==> src/rtl/burst_seq_fsm.sv <==
// burst_seq_fsm
//   Burst-sequencing controller. A requester holds `start` high for the
//   length of a burst. The controller walks IDLE -> RUN -> DRAIN -> LAST -> IDLE
//   and gives the datapath framed busy/drain/mark strobes. It reports how many
//   RUN cycles the last completed burst had, and whether the run-length limit
//   ended it.
//
// Parameters
//   CNT_W     width of the run counter, max_len and len_out
//   HOLD_LEN  number of cycles spent in DRAIN (1..255)
//
// Ports
//   clk        in   rising-edge clock
//   rst_n      in   asynchronous active-low reset
//   start      in   burst request, held high for the burst
//   abort      in   synchronous abort; highest priority, returns to IDLE
//   max_len    in   RUN-cycle limit, 0 = unlimited
//   busy       out  registered, next state != IDLE
//   draining   out  registered, next state is DRAIN or LAST
//   ack        out  combinational, IDLE->RUN and LAST->IDLE
//   brk        out  combinational, RUN->DRAIN
//   mark       out  registered, next state is RUN, or LAST->IDLE taken
//   len_out    out  RUN cycles of the last completed burst
//   trunc      out  last completed burst was ended by max_len
//   dbg_state  out  current FSM state (IDLE=0, RUN=1, DRAIN=2, LAST=3)
//
// Handshake: ack/brk are valid in the cycle before the state change they
// announce. They are never registered, so a consumer samples them on the same
// edge that moves the state.
module burst_seq_fsm #(
  parameter int CNT_W    = 8,
  parameter int HOLD_LEN = 2
) (
  input  logic             clk,
  input  logic             rst_n,
  input  logic             start,
  input  logic             abort,
  input  logic [CNT_W-1:0] max_len,
  output logic             busy,
  output logic             draining,
  output logic             ack,
  output logic             brk,
  output logic             mark,
  output logic [CNT_W-1:0] len_out,
  output logic             trunc,
  output logic [1:0]       dbg_state
);

  typedef enum logic [1:0] {
    IDLE  = 2'd0,
    RUN   = 2'd1,
    DRAIN = 2'd2,
    LAST  = 2'd3
  } state_e;

  localparam logic [CNT_W-1:0] CNT_ONE   = {{(CNT_W-1){1'b0}}, 1'b1};
  localparam logic [CNT_W-1:0] CNT_MAX   = {CNT_W{1'b1}};
  localparam logic [7:0]       HOLD_LAST = 8'(HOLD_LEN - 1);

  state_e           state_q, state_d;
  logic [CNT_W-1:0] run_cnt_q, run_cnt_d;
  logic [7:0]       hold_cnt_q, hold_cnt_d;
  logic [CNT_W-1:0] len_out_q, len_out_d;
  logic             trunc_q, trunc_d;
  logic             busy_q, busy_d;
  logic             draining_q, draining_d;
  logic             mark_q, mark_d;
  logic             nx_mark;
  logic             limit_hit;

  always_comb begin
    state_d    = state_q;
    run_cnt_d  = run_cnt_q;
    hold_cnt_d = hold_cnt_q;
    len_out_d  = len_out_q;
    trunc_d    = trunc_q;
    ack        = 1'b0;
    brk        = 1'b0;
    nx_mark    = 1'b0;
    // Only an exact match ends the run. A limit lowered below the current
    // count at runtime therefore never fires for this burst.
    limit_hit  = (max_len != '0) && (run_cnt_q == max_len);

    case (state_q)
      IDLE: begin
        if (start && !abort) begin
          state_d   = RUN;
          ack       = 1'b1;
          run_cnt_d = CNT_ONE;
        end
      end
      RUN: begin
        if (abort) begin
          state_d = IDLE;
        end else if (limit_hit || !start) begin
          // The limit wins over a simultaneous start drop, so trunc reports it.
          state_d    = DRAIN;
          brk        = 1'b1;
          len_out_d  = run_cnt_q;
          trunc_d    = limit_hit;
          hold_cnt_d = '0;
        end else if (run_cnt_q != CNT_MAX) begin
          run_cnt_d = run_cnt_q + CNT_ONE;
        end
      end
      DRAIN: begin
        if (abort) begin
          state_d = IDLE;
        end else if (hold_cnt_q == HOLD_LAST) begin
          state_d = LAST;
        end else begin
          hold_cnt_d = hold_cnt_q + 8'd1;
        end
      end
      LAST: begin
        if (abort) begin
          state_d = IDLE;
        end else begin
          state_d = IDLE;
          ack     = 1'b1;
          nx_mark = 1'b1;
        end
      end
      default: state_d = IDLE;
    endcase

    // Registered strobes are computed from the next state. They therefore line
    // up with the state they describe rather than lagging it by a cycle.
    busy_d     = (state_d != IDLE);
    draining_d = (state_d == DRAIN) || (state_d == LAST);
    mark_d     = (state_d == RUN) || nx_mark;
  end

  always_ff @(posedge clk or negedge rst_n) begin
    if (!rst_n) begin
      state_q    <= IDLE;
      run_cnt_q  <= '0;
      hold_cnt_q <= '0;
      len_out_q  <= '0;
      trunc_q    <= 1'b0;
      busy_q     <= 1'b0;
      draining_q <= 1'b0;
      mark_q     <= 1'b0;
    end else begin
      state_q    <= state_d;
      run_cnt_q  <= run_cnt_d;
      hold_cnt_q <= hold_cnt_d;
      len_out_q  <= len_out_d;
      trunc_q    <= trunc_d;
      busy_q     <= busy_d;
      draining_q <= draining_d;
      mark_q     <= mark_d;
    end
  end

  assign busy      = busy_q;
  assign draining  = draining_q;
  assign mark      = mark_q;
  assign len_out   = len_out_q;
  assign trunc     = trunc_q;
  assign dbg_state = state_q;

endmodule

==> config.mk <==
export PLATFORM = ihp-sg13g2
export DESIGN_NAME = burst_seq_fsm
export DESIGN_NICKNAME = d
export VERILOG_FILES = /design/src/rtl/burst_seq_fsm.sv
export SDC_FILE = /design/constraint.sdc
export NUM_CORES = 1
export LEC_CHECK = 0
export ABC_AREA = 1
export BUFFER_PORTS_ARGS = -buffer_cell sg13g2_buf_2
export CAP_MARGIN = 20
export CORE_MARGIN = 35
export CORE_UTILIZATION = 29
export DETAILED_ROUTE_END_ITERATION = 6
export HOLD_SLACK_MARGIN = 0.1
export PLACE_DENSITY_LB_ADDON = 0.2
export SYNTH_ARGS = -nofsm -noshare
export SYNTH_HDL_FRONTEND = slang
export SYNTH_SLANG_ARGS = --single-unit
==> constraint.sdc <==
create_clock -name clk -period 3.1 [get_ports clk]
set_input_delay 0.155 -clock clk [delete_from_list [all_inputs] [get_ports clk]]
set_output_delay 0.155 -clock clk [all_outputs]
set_load 0.02 [all_outputs]
* Word level (Yosys, flattened, before mapping)
Cells that the tools add are included.
** Storage, ports and cells
- Output and inout port bits :: 16
- Word-level logic and storage cells :: 65
- Register bits after elaboration :: 30
** Operators by class
- Eq/ne operators :: 16
- Bitwise logic cells :: 1
- Add/sub/neg operators :: 2
- Reduce and logical (&&, ||, !) cells :: 15
- Muxes and demuxes :: 23
** Operators with widths (count)
- $mux W8 :: 8
- $pmux W8 S2 :: 2
- $add A8 B1 Y8 const B :: 2
- $ne A2 B2 Y1 const B :: 7
- $mux W2 :: 5
- $reduce_and A5 Y1 :: 2
- $eq A2 B2 Y1 const B :: 4
- $eq A8 B1 Y1 const B :: 1
- $eq A8 B8 Y1 :: 1
- $ne A8 B8 Y1 const B :: 1
- $pmux W2 S4 :: 1
- $reduce_bool A8 Y1 :: 1
- $mux W1 :: 6
- $reduce_bool A2 Y1 :: 3
- $eq A2 B1 Y1 const B :: 2
- $logic_or A1 B1 Y1 :: 3
- $reduce_and A3 Y1 :: 1
- $logic_and A1 B1 Y1 :: 2
- $logic_not A1 Y1 :: 2
- $logic_not A2 Y1 :: 1
- $pmux W1 S2 :: 1
- $not A1 Y1 :: 1

* Logic depth before layout (Yosys ltp)
Gate-level depths: netlist of the first run.
- Depth after elaboration :: 8
- Depth in mapped cells :: 13

* Worst setup path before layout of the first run
No wires, ideal clock.
- Path type :: reg-to-reg
- Start :: register run_cnt_q[0]
- End :: register trunc_q, in the netlist trunc
- Arrival time :: 1.010 ns
- Setup slack :: 1.967 ns
- Stages on the path, launching flop included :: 13
- Buffers on the path :: 1
- Cells stage by stage :: dfrbpq_1 -> inv_4 -> nand2_2 -> nand2_1 -> nor2_2 -> nand2_1 -> nor2_2 -> nand2_2 -> nand2_2 -> nand2_2 -> nor2_2 -> buf_8 -> a21oi_1
** On the way
- Cells in the longest elaborated chain, start to end :: 4
** RTL lines
- start: declaration :: line 61 : logic [CNT_W-1:0] run_cnt_q, run_cnt_d;
- start signal: assignment :: line 146 : run_cnt_q <= run_cnt_d;
- $eq A8 B8 Y1 * :: line 82 : limit_hit = (max_len != '0) && (run_cnt_q == max_len);
- $logic_and A1 B1 Y1 * :: line 82
- $logic_or A1 B1 Y1 :: line 95 : end else if (limit_hit || !start) begin
- $reduce_and A3 Y1 (no source line)
- end signal: assignment :: line 149 : trunc_q <= trunc_d;
- end: declaration :: line 64 : logic trunc_q, trunc_d;
Mark *: on every way between the ends. The rest lies on a longest branch, timed or not.
A chain may end at the register's enable or synchronous reset.

* Worst setup path in the final report of the first run
- Start :: register run_cnt_q[0]
- End :: output port brk
** On the way
- Cells in the longest elaborated chain, start to end :: 6
** RTL lines
- $eq A8 B8 Y1 :: line 82
- $logic_and A1 B1 Y1 :: line 82
- $logic_or A1 B1 Y1 :: line 95
- $mux W1 :: line 95
- $mux W1 :: line 93 : if (abort) begin
- $mux W1 :: line 84 : case (state_q)
- end: declaration :: line 42 : output logic brk,
Every way passes these cells.

==> results of run 1 <==
-- per-stage QoR --
stage	hold slack (ns)	worst slack [ns]	total power [mW]	area [sq um]
floorplan	0.252	1.97	0.690	3010
global placement	0.288	1.70	0.756	3260
detailed placement	0.292	1.70	0.754	3260
CTS	0.175	1.61	0.963	3400
global route	0.168	1.49	1.00	3400
finish	0.179	1.65	0.950	3400
-- final cells by class --
cell class / count / area (sq um) / area share
timing repair buffer: 36 / 310 / 0.0912
multi-input combinational: 151 / 1360 / 0.399
inverter: 26 / 165 / 0.0485
clock buffer: 9 / 131 / 0.0384
sequential: 29 / 1420 / 0.418
clock inverter: 3 / 16.3 / 0.00480
-- cells in the final DEF (no fill, tap or decap) --
cell	count
nand2_1	50
dfrbpq_1	29
buf_2	27
inv_1	24
o21ai_1	23
nor2_1	16
nand2_2	12
nor2_2	9
nand3_1	9
buf_4	9
buf_1	9
a21oi_1	6
nand2b_1	6
a21oi_2	6
nor3_1	5
inv_4	4
xor2_1	3
nand4_1	2
inv_2	1
nor4_1	1
nor4_2	1
nor2b_2	1
or2_1	1
-- layer usage --
| metal | up-vias | global-route usage | routed length (um) |
|---|---|---|---|
| Metal1 | 781 | - | - |
| Metal2 | 626 | 0.0711 | 3200 |
| Metal3 | 12 | 0.0493 | 2620 |
| Metal4 | 0 | 0 | 52 |
| Metal5 | - | 0 | 0 |
-- kinds of logic (layout without fill, tap and decap cells) --
kind of cell | after synthesis | in the layout
XOR/XNOR | 3 | 3
flip-flops | 29 | 29
buffers and inverters | 30 | 74
AO/OA/AOI/OAI | 35 | 35
AND/OR/NAND/NOR | 113 | 113
-- synthesized netlist by cell type, drive strengths merged --
| master | number | area share |
|---|---|---|
| a21oi | 12 | 0.047 |
| buf | 4 | 0.021 |
| dfrbpq | 29 | 0.47 |
| inv | 26 | 0.055 |
| nand2 | 62 | 0.16 |
| nand2b | 6 | 0.018 |
| nand3 | 9 | 0.027 |
| nand4 | 2 | 0.0072 |
| nor2 | 25 | 0.071 |
| nor2b | 1 | 0.0042 |
| nor3 | 5 | 0.015 |
| nor4 | 2 | 0.011 |
| o21ai | 23 | 0.069 |
| or2 | 1 | 0.0030 |
| xor2 | 3 | 0.014 |
-- flip-flops by register name, summed over array words and instances, names as in the netlist --
signal      flops
busy            1
dbg_state       1
draining        1
hold_cnt_q      8
len_out         8
mark            1
run_cnt_q       8
trunc           1
-- path summary, 6_finish.rpt --
kind                                   start            end  slack, ns  depth (start not counted)
min in group clk                       abort     len_out[1]       0.23                          3
max in group asynchronous              rst_n     len_out[1]       2.38                          3
worst min-delay path                   rst_n  hold_cnt_q[4]       0.18                          1
worst max-delay path            run_cnt_q[0]            brk       1.65                         11
worst min register to register    len_out[5]     len_out[5]       0.30                          2
worst max register to register  run_cnt_q[0]  hold_cnt_q[4]       1.71                         12
-- report_power, final --
part	switching, mW	total [mW]	internal (mW)
registers	0.0196	0.590	0.570
clock network	0.0980	0.207	0.109
logic	0.0959	0.152	0.0563
==> impl_metrics.csv, run 1 <==
group,metric,value,unit
sta,finalHoldViolCount,0,
clock_tree,clock_sinks,29,
routing,drtIter0Drc,62,
setup_path,required,2.94,ns
clock_tree,cts_resized,0,
sta,finalCriticalPeriod,1.45,ns
routing,wl_per_cell,23.1,um
floorplan,tap_cells,0,
setup_path,crit_top_cell,"nand2_2",
floorplan,initial_core_util,0.301,
clock_tree,clockRootBuffer,"buf_4",
clock_tree,cts_setup_buffers,0,
setup_path,critPathKind,"flop to output pin",
floorplan,coreArea,10000,sq um
synthesis,avgSynthCellArea,14.3,sq um
setup_path,cpPeakStageDelay,0.24,ns
synthesis,synth.distinct_cells,23,
setup_path,path_max_fanout,7,
setup_path,crit_arrival,1.30,ns
synthesis,synth-compound-area-share,0.116,
sta,tightest_slew,0.244,ns
synthesis,muxShareOfSynthArea,0,
setup_path,worst-path-buf-inv,2,
clock_tree,cts_hold_buf,0,
run,maxCapViolations,0,
sta,fmax,688,MHz
power_and_ir_drop,p_leak,423,nW
sta,period_share,0.469,
clock_tree,cts_tree,"done",
global_routing,grt_pass1_wl,9220,um
power_and_ir_drop,vdd.ir_drop.worst,3310,uV
clock_tree,clk_latency,0.23,ns
synthesis,yosys.area_share.xor_xnor,0.0145,
synthesis,yosys.area_share.simple,0.321,
floorplan,dieHeight,172,um
synthesis,synth_fp_nets,222,
sta,slew_viol_final,0,
global_routing,grt_usage,0.0296,
sta,fanout_violations,0,
global_routing,antenna_found_initial,0,
floorplan,ioPinCount,28,
routing,num_vias,1419,
routing,drcViolationCount,0,
clock_tree,htree_levels,3,
synthesis,ys_seq_area_frac,0.472,
layout,final_layout_size_suffix_gt1_frac,0.276,
clock_tree,clkTransAtPathRegs,0.04,ns
clock_tree,cts.path.max_buffers,2,
sta,slew_headroom,0.903,
routing,ant_nets,0,
setup_path,critPathTopFamily,"simple AND/OR/NAND/NOR gates",
floorplan,rows,26,
routing,routed_via_density,5.59,
placement,io_buffers,27,
layout,final_nets,265,
placement,routabilityCongestion,0.475,
global_routing,first_global_vias,1488,
hold_path,hold_path.class,"input port to async pin",
floorplan,die_x,172,um
synthesis,synth-seq-cells,29,
synthesis,synth_comb_area_leader,"simple AND/OR/NAND/NOR gates",
synthesis,syn-cell-area,3010,sq um
global_routing,grt_overflow_total,0,
setup_path,worst_path_max_delay_cell,"dfrbpq_1",
global_routing,grt_max_degree,9,
placement,post-dp-hpwl,4720,um
synthesis,yosysWarnings,1,
routing,totalWireLength,5870,um
layout,syn_to_final_growth,13.1,%
synthesis,netlist_instances,210,
layout,stdcell_count,254,
sta,skew,0.00592,ns
setup_path,critPathLaunchType,"flop",
placement,place_inst,242,
setup_path,worstPathCellList,"inv_4 -> nand2_2 -> nand2_1 -> nor2_2 -> nand2_1 -> nor2_2 -> nand2_2 -> nand2_2 -> nand2_2 -> nor2_2 -> buf_2",
layout,diodes,0,
sta,rsz0062_at_grt,"false",
sta,finalSetupViolCount,0,
floorplan,dieArea,29500,sq um
clock_tree,numCtsBuffers,9,
layout,nFillCells,677,
setup_path,cp-end-kind,"output pin",
run_status,status,"completed",
routing,first_pass_iters,4,
sta,setup_tns,0,ns
layout,final_util,0.340,
power_and_ir_drop,power_density,279,nW/um^2
(Power assumes the default switching activity.)
==> run 2, diff against run 1 <==
--- a/config.mk
+++ b/config.mk
@@ -5,7 +5,7 @@
 export SDC_FILE = /design/constraint.sdc
 export NUM_CORES = 1
 export LEC_CHECK = 0
-export ABC_AREA = 1
+export ABC_AREA = 0
 export BUFFER_PORTS_ARGS = -buffer_cell sg13g2_buf_2
 export CAP_MARGIN = 20
 export CORE_MARGIN = 35
==> constraint.sdc (replaced) <==
create_clock -name clk -period 1.4 [get_ports clk]
set_input_delay 0.07 -clock clk [delete_from_list [all_inputs] [get_ports clk]]
set_output_delay 0.07 -clock clk [all_outputs]
set_load 0.02 [all_outputs]
==> run 2 against run 1 <==
- hold slack got worse by 0.045 ns
- synthesized cell count decreased by 16%
- count of clock-buffer cells in the layout unchanged
- critical endpoint is now len_out[3]
==> impl_metrics.csv, run 2 <==
group,metric,value,unit
routing,first_pass_iters,4,
setup_path,required,1.50,ns
placement,placed_area,3270,sq um
routing,wl_per_cell,26.0,um
floorplan,die_x,171,um
setup_path,critPathLaunchType,"flop",
power_and_ir_drop,vdd.ir_drop.worst,5840,uV
clock_tree,cts.path.max_buffers,2,
synthesis,synth_top_area_share,0.485,
sta,tightest_slew,0.222,ns
layout,syn_to_final_growth,21.3,%
routing,totalWireLength,6260,um
synthesis,netlist_instances,177,
synthesis,avgSynthCellArea,16.6,sq um
placement,io_buffers,27,
run_status,status,"completed",
routing,drtIter0Drc,27,
layout,diodes,0,
synthesis,synthTopCellsByArea,"dfrbpq_1 48%, xor2_1 5.4%, mux2_1 5.0%, o21ai_1 5.0%, nor2_1 4.7%",
synthesis,synth-seq-cells,29,
synthesis,yosysMostFrequentCell,"dfrbpq_1",
routing,num_vias,1411,
clock_tree,numCtsBuffers,9,
sta,rsz0062_at_grt,"true",
clock_tree,cts_tree,"done",
placement,place_inst,219,
sta,fmax,753,MHz
sta,slew_headroom,0.912,
layout,nFillCells,633,
synthesis,ys_seq_area_frac,0.485,
clock_tree,clock_sinks,29,
sta,hold-worst-slack,0.134,ns
placement,routabilityCongestion,0.517,
setup_path,path_max_fanout,5,
hold_path,hold_path.class,"input port to flop",
global_routing,grt_util_metal4,0,
floorplan,dieHeight,171,um
floorplan,tap_cells,0,
layout,multi_input_area,1350,sq um
synthesis,synth.distinct_cells,31,
sta,skew,0.00859,ns
global_routing,grt_overflow_total,0,
synthesis,yosysWarnings,1,
setup_path,crit_arrival,1.43,ns
placement,post-dp-hpwl,4900,um
power_and_ir_drop,p_leak,382,nW
synthesis,ys_dominant_reg_cell,"dfrbpq_1",
global_routing,gr-usage-metal3,0.0596,
layout,final_cell_mix,"28 x buf_2, 27 x dfrbpq_1, 27 x buf_1",
layout,final_util,0.375,
sta,finalHoldViolCount,0,
floorplan,coreArea,9480,sq um
global_routing,grt_usage,0.0301,
global_routing,top_usage_layer,"Metal2",
clock_tree,clk_latency,0.22,ns
sta,fanout_violations,0,
layout,final_layout_size_suffix_gt1_frac,0.195,
synthesis,synth_fp_nets,189,
routing,drcViolationCount,0,
clock_tree,clkTransAtPathRegs,0.04,ns
setup_path,cp-end-kind,"flop",
routing,ant_nets,0,
floorplan,rows,25,
power_and_ir_drop,power_density,571,nW/um^2
clock_tree,htree_levels,3,
synthesis,synth_largest_area_cell,"dfrbpq_1",
layout,seqCellArea,1420,sq um
run,maxCapViolations,0,
routing,routed_via_density,5.85,
sta,slew_viol_final,0,
setup_path,critPathKind,"flop to flop",
sta,finalSetupViolCount,0,
synthesis,syn-cell-area,2930,sq um
global_routing,grt_max_degree,9,
setup_path,r2r_slack,0.07,ns
global_routing,grt_pass1_wl,9640,um
global_routing,first_global_vias,1517,
layout,design_area,3560,sq um
synthesis,synth_commonest_cells,"29 x dfrbpq_1, 19 x nor2_1, 16 x o21ai_1",
floorplan,dieArea,29100,sq um
sta,period_share,0.949,
layout,final_nets,252,
floorplan,ioPinCount,28,
global_routing,antenna_found_initial,0,
layout,stdcell_count,241,
sta,finalCriticalPeriod,1.33,ns
layout,final_common_cell,"buf_2",
global_routing,grtUsagemetal2,0.0606,
floorplan,initial_core_util,0.309,
clock_tree,clockRootBuffer,"buf_4",
run 2: changes by cell type in the layout (fill, tap and decap cells not counted), moves of 7 or more:
cell / previous run / this run
o21ai_1: 23 / 16
nand2_1: 50 / 8
mux2_1: 0 / 8
nand2_2: 12 / 0
xor2_1: 3 / 11
buf_1: 9 / 27
inv_1: 24 / 14
nor2_2: 9 / 1
run 2: worst paths after layout:
kind / startpoint / endpoint / cells past startpoint
max: run_cnt_q[6] / len_out[3] / 8
min: start / trunc / 3
max reg2reg: run_cnt_q[6] / len_out[3] / 8
min reg2reg: trunc / trunc / 2
max in group asynchronous: rst_n / busy / 4
min in group asynchronous: rst_n / run_cnt_q[0] / 2
run 2: final cells by class:
| class | count | area share |
|---|---|---|
| Multi-Input combinational cell | 128 | 0.379 |
| Timing Repair Buffer | 61 | 0.162 |
| Clock buffer | 9 | 0.0367 |
| Clock inverter | 3 | 0.00459 |
| Inverter | 11 | 0.0168 |
| Sequential cell | 29 | 0.401 |
run 2: routing by layer:
metal   part of all wire  vias up  wire length (um)
Metal4           0.00048        0                 3
Metal3              0.52        2              3240
Metal5                 0        -                 0
Metal2              0.48      644              3020
Metal1                 -      765                 -
run 2: cells by family (layout without fill, tap and decap cells):
kind of cell | Yosys count | after routing | synth area share
compound gates | 29 | 29 | 0.0928
xor+xnor | 12 | 12 | 0.0594
mux | 8 | 8 | 0.0495
flops | 29 | 29 | 0.485
simple gates | 79 | 79 | 0.254
buf+inv | 20 | 84 | 0.0594
run 2: where the power goes:
| part | switching [mW] | internal, mW | total, mW |
|---|---|---|---|
| registers | 0.0493 | 1.23 | 1.28 |
| logic | 0.156 | 0.142 | 0.298 |
| clock network | 0.209 | 0.241 | 0.450 |
| total | 0.415 | 1.62 | 2.03 |
run 2: what timing repair did:
action,in CTS,in global routing
gates resized for setup,0,6
setup endpoints to repair,1,12
hold buffers,2,0
setup buffers,1,7
endpoints found under the hold margin,4,0
pin swaps,2,5
run 2: critical path, stage by stage (launching register included):
cell and delay, ns:
dfrbpq_2 0.20, xor2_1 0.11, nor4_2 0.19, nand3_1 0.14, and2_1 0.11, nor2_2 0.09, buf_8 0.10, buf_1 0.09
mux2_1 0.16
run 2: metrics by stage:
stage | power (mW) | setup WS, ns | TNS, ns
3_5_place_dp | 1.58 | 0.0305 | 0
3_3_place_gp | 1.59 | 0.0276 | 0
6_report | 2.03 | 0.0720 | 0
5_1_grt | 2.12 | -0.0277 | -0.0445
4_1_cts | 2.04 | 0.00514 | 0
2_1_floorplan | 1.49 | 0.0180 | 0
==> run 3, diff against run 2 <==
--- a/config.mk
+++ b/config.mk
@@ -8,6 +8,7 @@
 export ABC_AREA = 0
 export BUFFER_PORTS_ARGS = -buffer_cell sg13g2_buf_2
 export CAP_MARGIN = 20
+export CORE_ASPECT_RATIO = 1.2
 export CORE_MARGIN = 35
 export CORE_UTILIZATION = 29
 export DETAILED_ROUTE_END_ITERATION = 6
==> run 3 against run 2 <==
- cell area up 0.31%
- die area increased by 0.20%
- combinational power grew 5%
- register-to-register slack hardly changed
- global-route usage grew 0.082 points
- via count decreased by 1.7%
- power grew 0.36%
- sequential share of layout area down 0.12 points
- clock power barely moved
- fmax shrank 0.81%
- first-iteration DRC count rose by 89%
- setup slack lost 0.011 ns
- critical path type unchanged
- largest cell class unchanged
- largest power group unchanged
==> impl_metrics.csv, run 3 (same netlist as run 2, synthesis figures left out) <==
group,metric,value,unit
placement,post-dp-hpwl,5160,um
floorplan,ioPinCount,28,
setup_path,crit_arrival,1.41,ns
floorplan,dieHeight,180,um
routing,first_pass_iters,4,
sta,tightest_slew,0.226,ns
power_and_ir_drop,power.total,2.04,mW
placement,routabilityCongestion,0.497,
setup_path,path_max_fanout,6,
sta,hold-worst-slack,0.140,ns
sta,finalHoldViolCount,0,
sta,slew_viol_final,0,
run,maxCapViolations,0,
setup_path,crit_top_cell,"buf_2",
global_routing,top_usage_layer,"Metal2",
setup_path,cpPeakStageDelay,0.19,ns
global_routing,grt_max_degree,9,
hold_path,holdPathStages,3,
global_routing,grt_pass1_wl,9730,um
floorplan,tap_cells,0,
floorplan,rows,28,
routing,drtIter0Drc,51,
floorplan,initial_core_util,0.302,
setup_path,critPathTopFamily,"simple AND/OR/NAND/NOR gates",
layout,diodes,0,
setup_path,worst-path-stages,9,
layout,final_nets,253,
setup_path,worst-path-buf-inv,3,
sta,finalSetupViolCount,0,
clock_tree,clk_latency,0.22,ns
setup_path,crit_start,"run_cnt_q[3]",
sta,fanout_violations,0,
clock_tree,clkTransAtPathRegs,0.04,ns
floorplan,die_x,162,um
clock_tree,clock_sinks,29,
routing,num_vias,1387,
routing,ant_nets,0,
sta,finalCriticalPeriod,1.34,ns
setup_path,rr_startpoint,"run_cnt_q[3]",
global_routing,antenna_found_initial,0,
layout,final_cell_mix,"31 x buf_2, 27 x dfrbpq_1, 26 x buf_1",
setup_path,r2r_cells,9,
layout,syn_to_final_growth,21.7,%
setup_path,required,1.47,ns
placement,io_buffers,27,
sta,period_share,0.956,
global_routing,grtUsagemetal2,0.0757,
layout,final_common_cell,"buf_2",
hold_path,hold_path.class,"input port to flop",
sta,slew_headroom,0.910,
clock_tree,clockRootBuffer,"buf_4",
power_and_ir_drop,vdd.ir_drop.worst,5450,uV
sta,skew,0.00492,ns
clock_tree,numCtsBuffers,9,
setup_path,critPathLaunchType,"flop",
global_routing,gr-usage-metal3,0.0504,
floorplan,dieArea,29100,sq um
clock_tree,htree_levels,3,
clock_tree,cts_tree,"done",
setup_path,worstPathCellList,"buf_2 -> nor4_2 -> a22oi_1 -> nand3_1 -> buf_2 -> nand4_1 -> buf_2 -> or4_1 -> o21ai_1",
power_and_ir_drop,p_leak,397,nW
floorplan,coreArea,9700,sq um
routing,routed_via_density,5.73,
layout,final_layout_size_suffix_gt1_frac,0.219,
run_status,status,"completed",
global_routing,first_global_vias,1433,
routing,wl_per_cell,26.3,um
layout,nFillCells,637,
global_routing,grt_usage,0.0309,
routing,totalWireLength,6370,um
sta,fmax,747,MHz
routing,drcViolationCount,0,
setup_path,critPathKind,"flop to flop",
setup_path,cp-end-kind,"flop",
global_routing,grt_overflow_total,0,
power_and_ir_drop,power_density,572,nW/um^2
setup_path,worst_path_max_delay_cell,"dfrbpq_1",
hold_path,hp-start,"start",
global_routing,grt_util_metal4,0,
clock_tree,cts.path.max_buffers,2,
==> run 3: changes by cell type in the layout (fill, tap and decap cells not counted) <==
cell / change
nand2b_1: -1
nand2b_2: +1
buf_4: +2
buf_8: -3
nor4_1: -2
nor4_2: +2
buf_1: -1
a21oi_1: -1
buf_2: +3
a21oi_2: +1
==> run 3: path summary, 6_finish.rpt <==
kind | endpoint | slack, ns
max | run_cnt_q[5] | 0.06
min | trunc | 0.14
max reg2reg | run_cnt_q[5] | 0.06
min reg2reg | trunc | 0.30
max in group asynchronous | hold_cnt_q[6] | 0.65
min in group asynchronous | run_cnt_q[1] | 0.45
==> run 3: worst min-delay path: cells and delay by family <==
kind                   cells  cell delay (ns)
buffers and inverters      1             0.10
AOI/OAI and AO/OA          2             0.15
==> run 3: final cells by class <==
type | instances | area [sq um] | area share
sequential | 29 | 1420 | 0.399
clock buffer | 9 | 131 | 0.0366
multi-input combinational | 128 | 1380 | 0.387
clock inverter | 3 | 16.3 | 0.00458
inverter | 11 | 59.9 | 0.0168
timing repair buffer | 62 | 555 | 0.156
==> run 3: repair_timing <==
| action | CTS | global route |
|---|---|---|
| resized for setup | 3 | 12 |
| hold buffers | 2 | 0 |
| gates cloned | 0 | 0 |
| setup endpoints to repair | 1 | 5 |
| pin swaps | 0 | 6 |
| setup buffers | 1 | 5 |
| endpoints found under the hold margin | 4 | 0 |
==> run 3: power by group <==
part           switching (mW)  internal, mW
Combinational           0.169         0.145
Clock                   0.206         0.241
Sequential             0.0435          1.23
Total                   0.419          1.62
==> run 3: through the flow <==
step           utilization  setup TNS, ns  area [sq um]  setup WS (ns)  instances
2_1_floorplan            -              0          2930         0.0180        177
3_3_place_gp         0.337              0          3270         0.0296        222
3_5_place_dp         0.337              0          3270         0.0316        222
4_1_cts              0.356              0          3460         0.0140        237
5_1_grt              0.368        -0.0174          3570        -0.0174        242
6_report             0.368              0          3570         0.0612        242
==> run 3: layer usage <==
metal	part of all wire	wire [um]
Metal5	0	0
Metal4	0.016	105
Metal3	0.43	2750
Metal2	0.55	3520
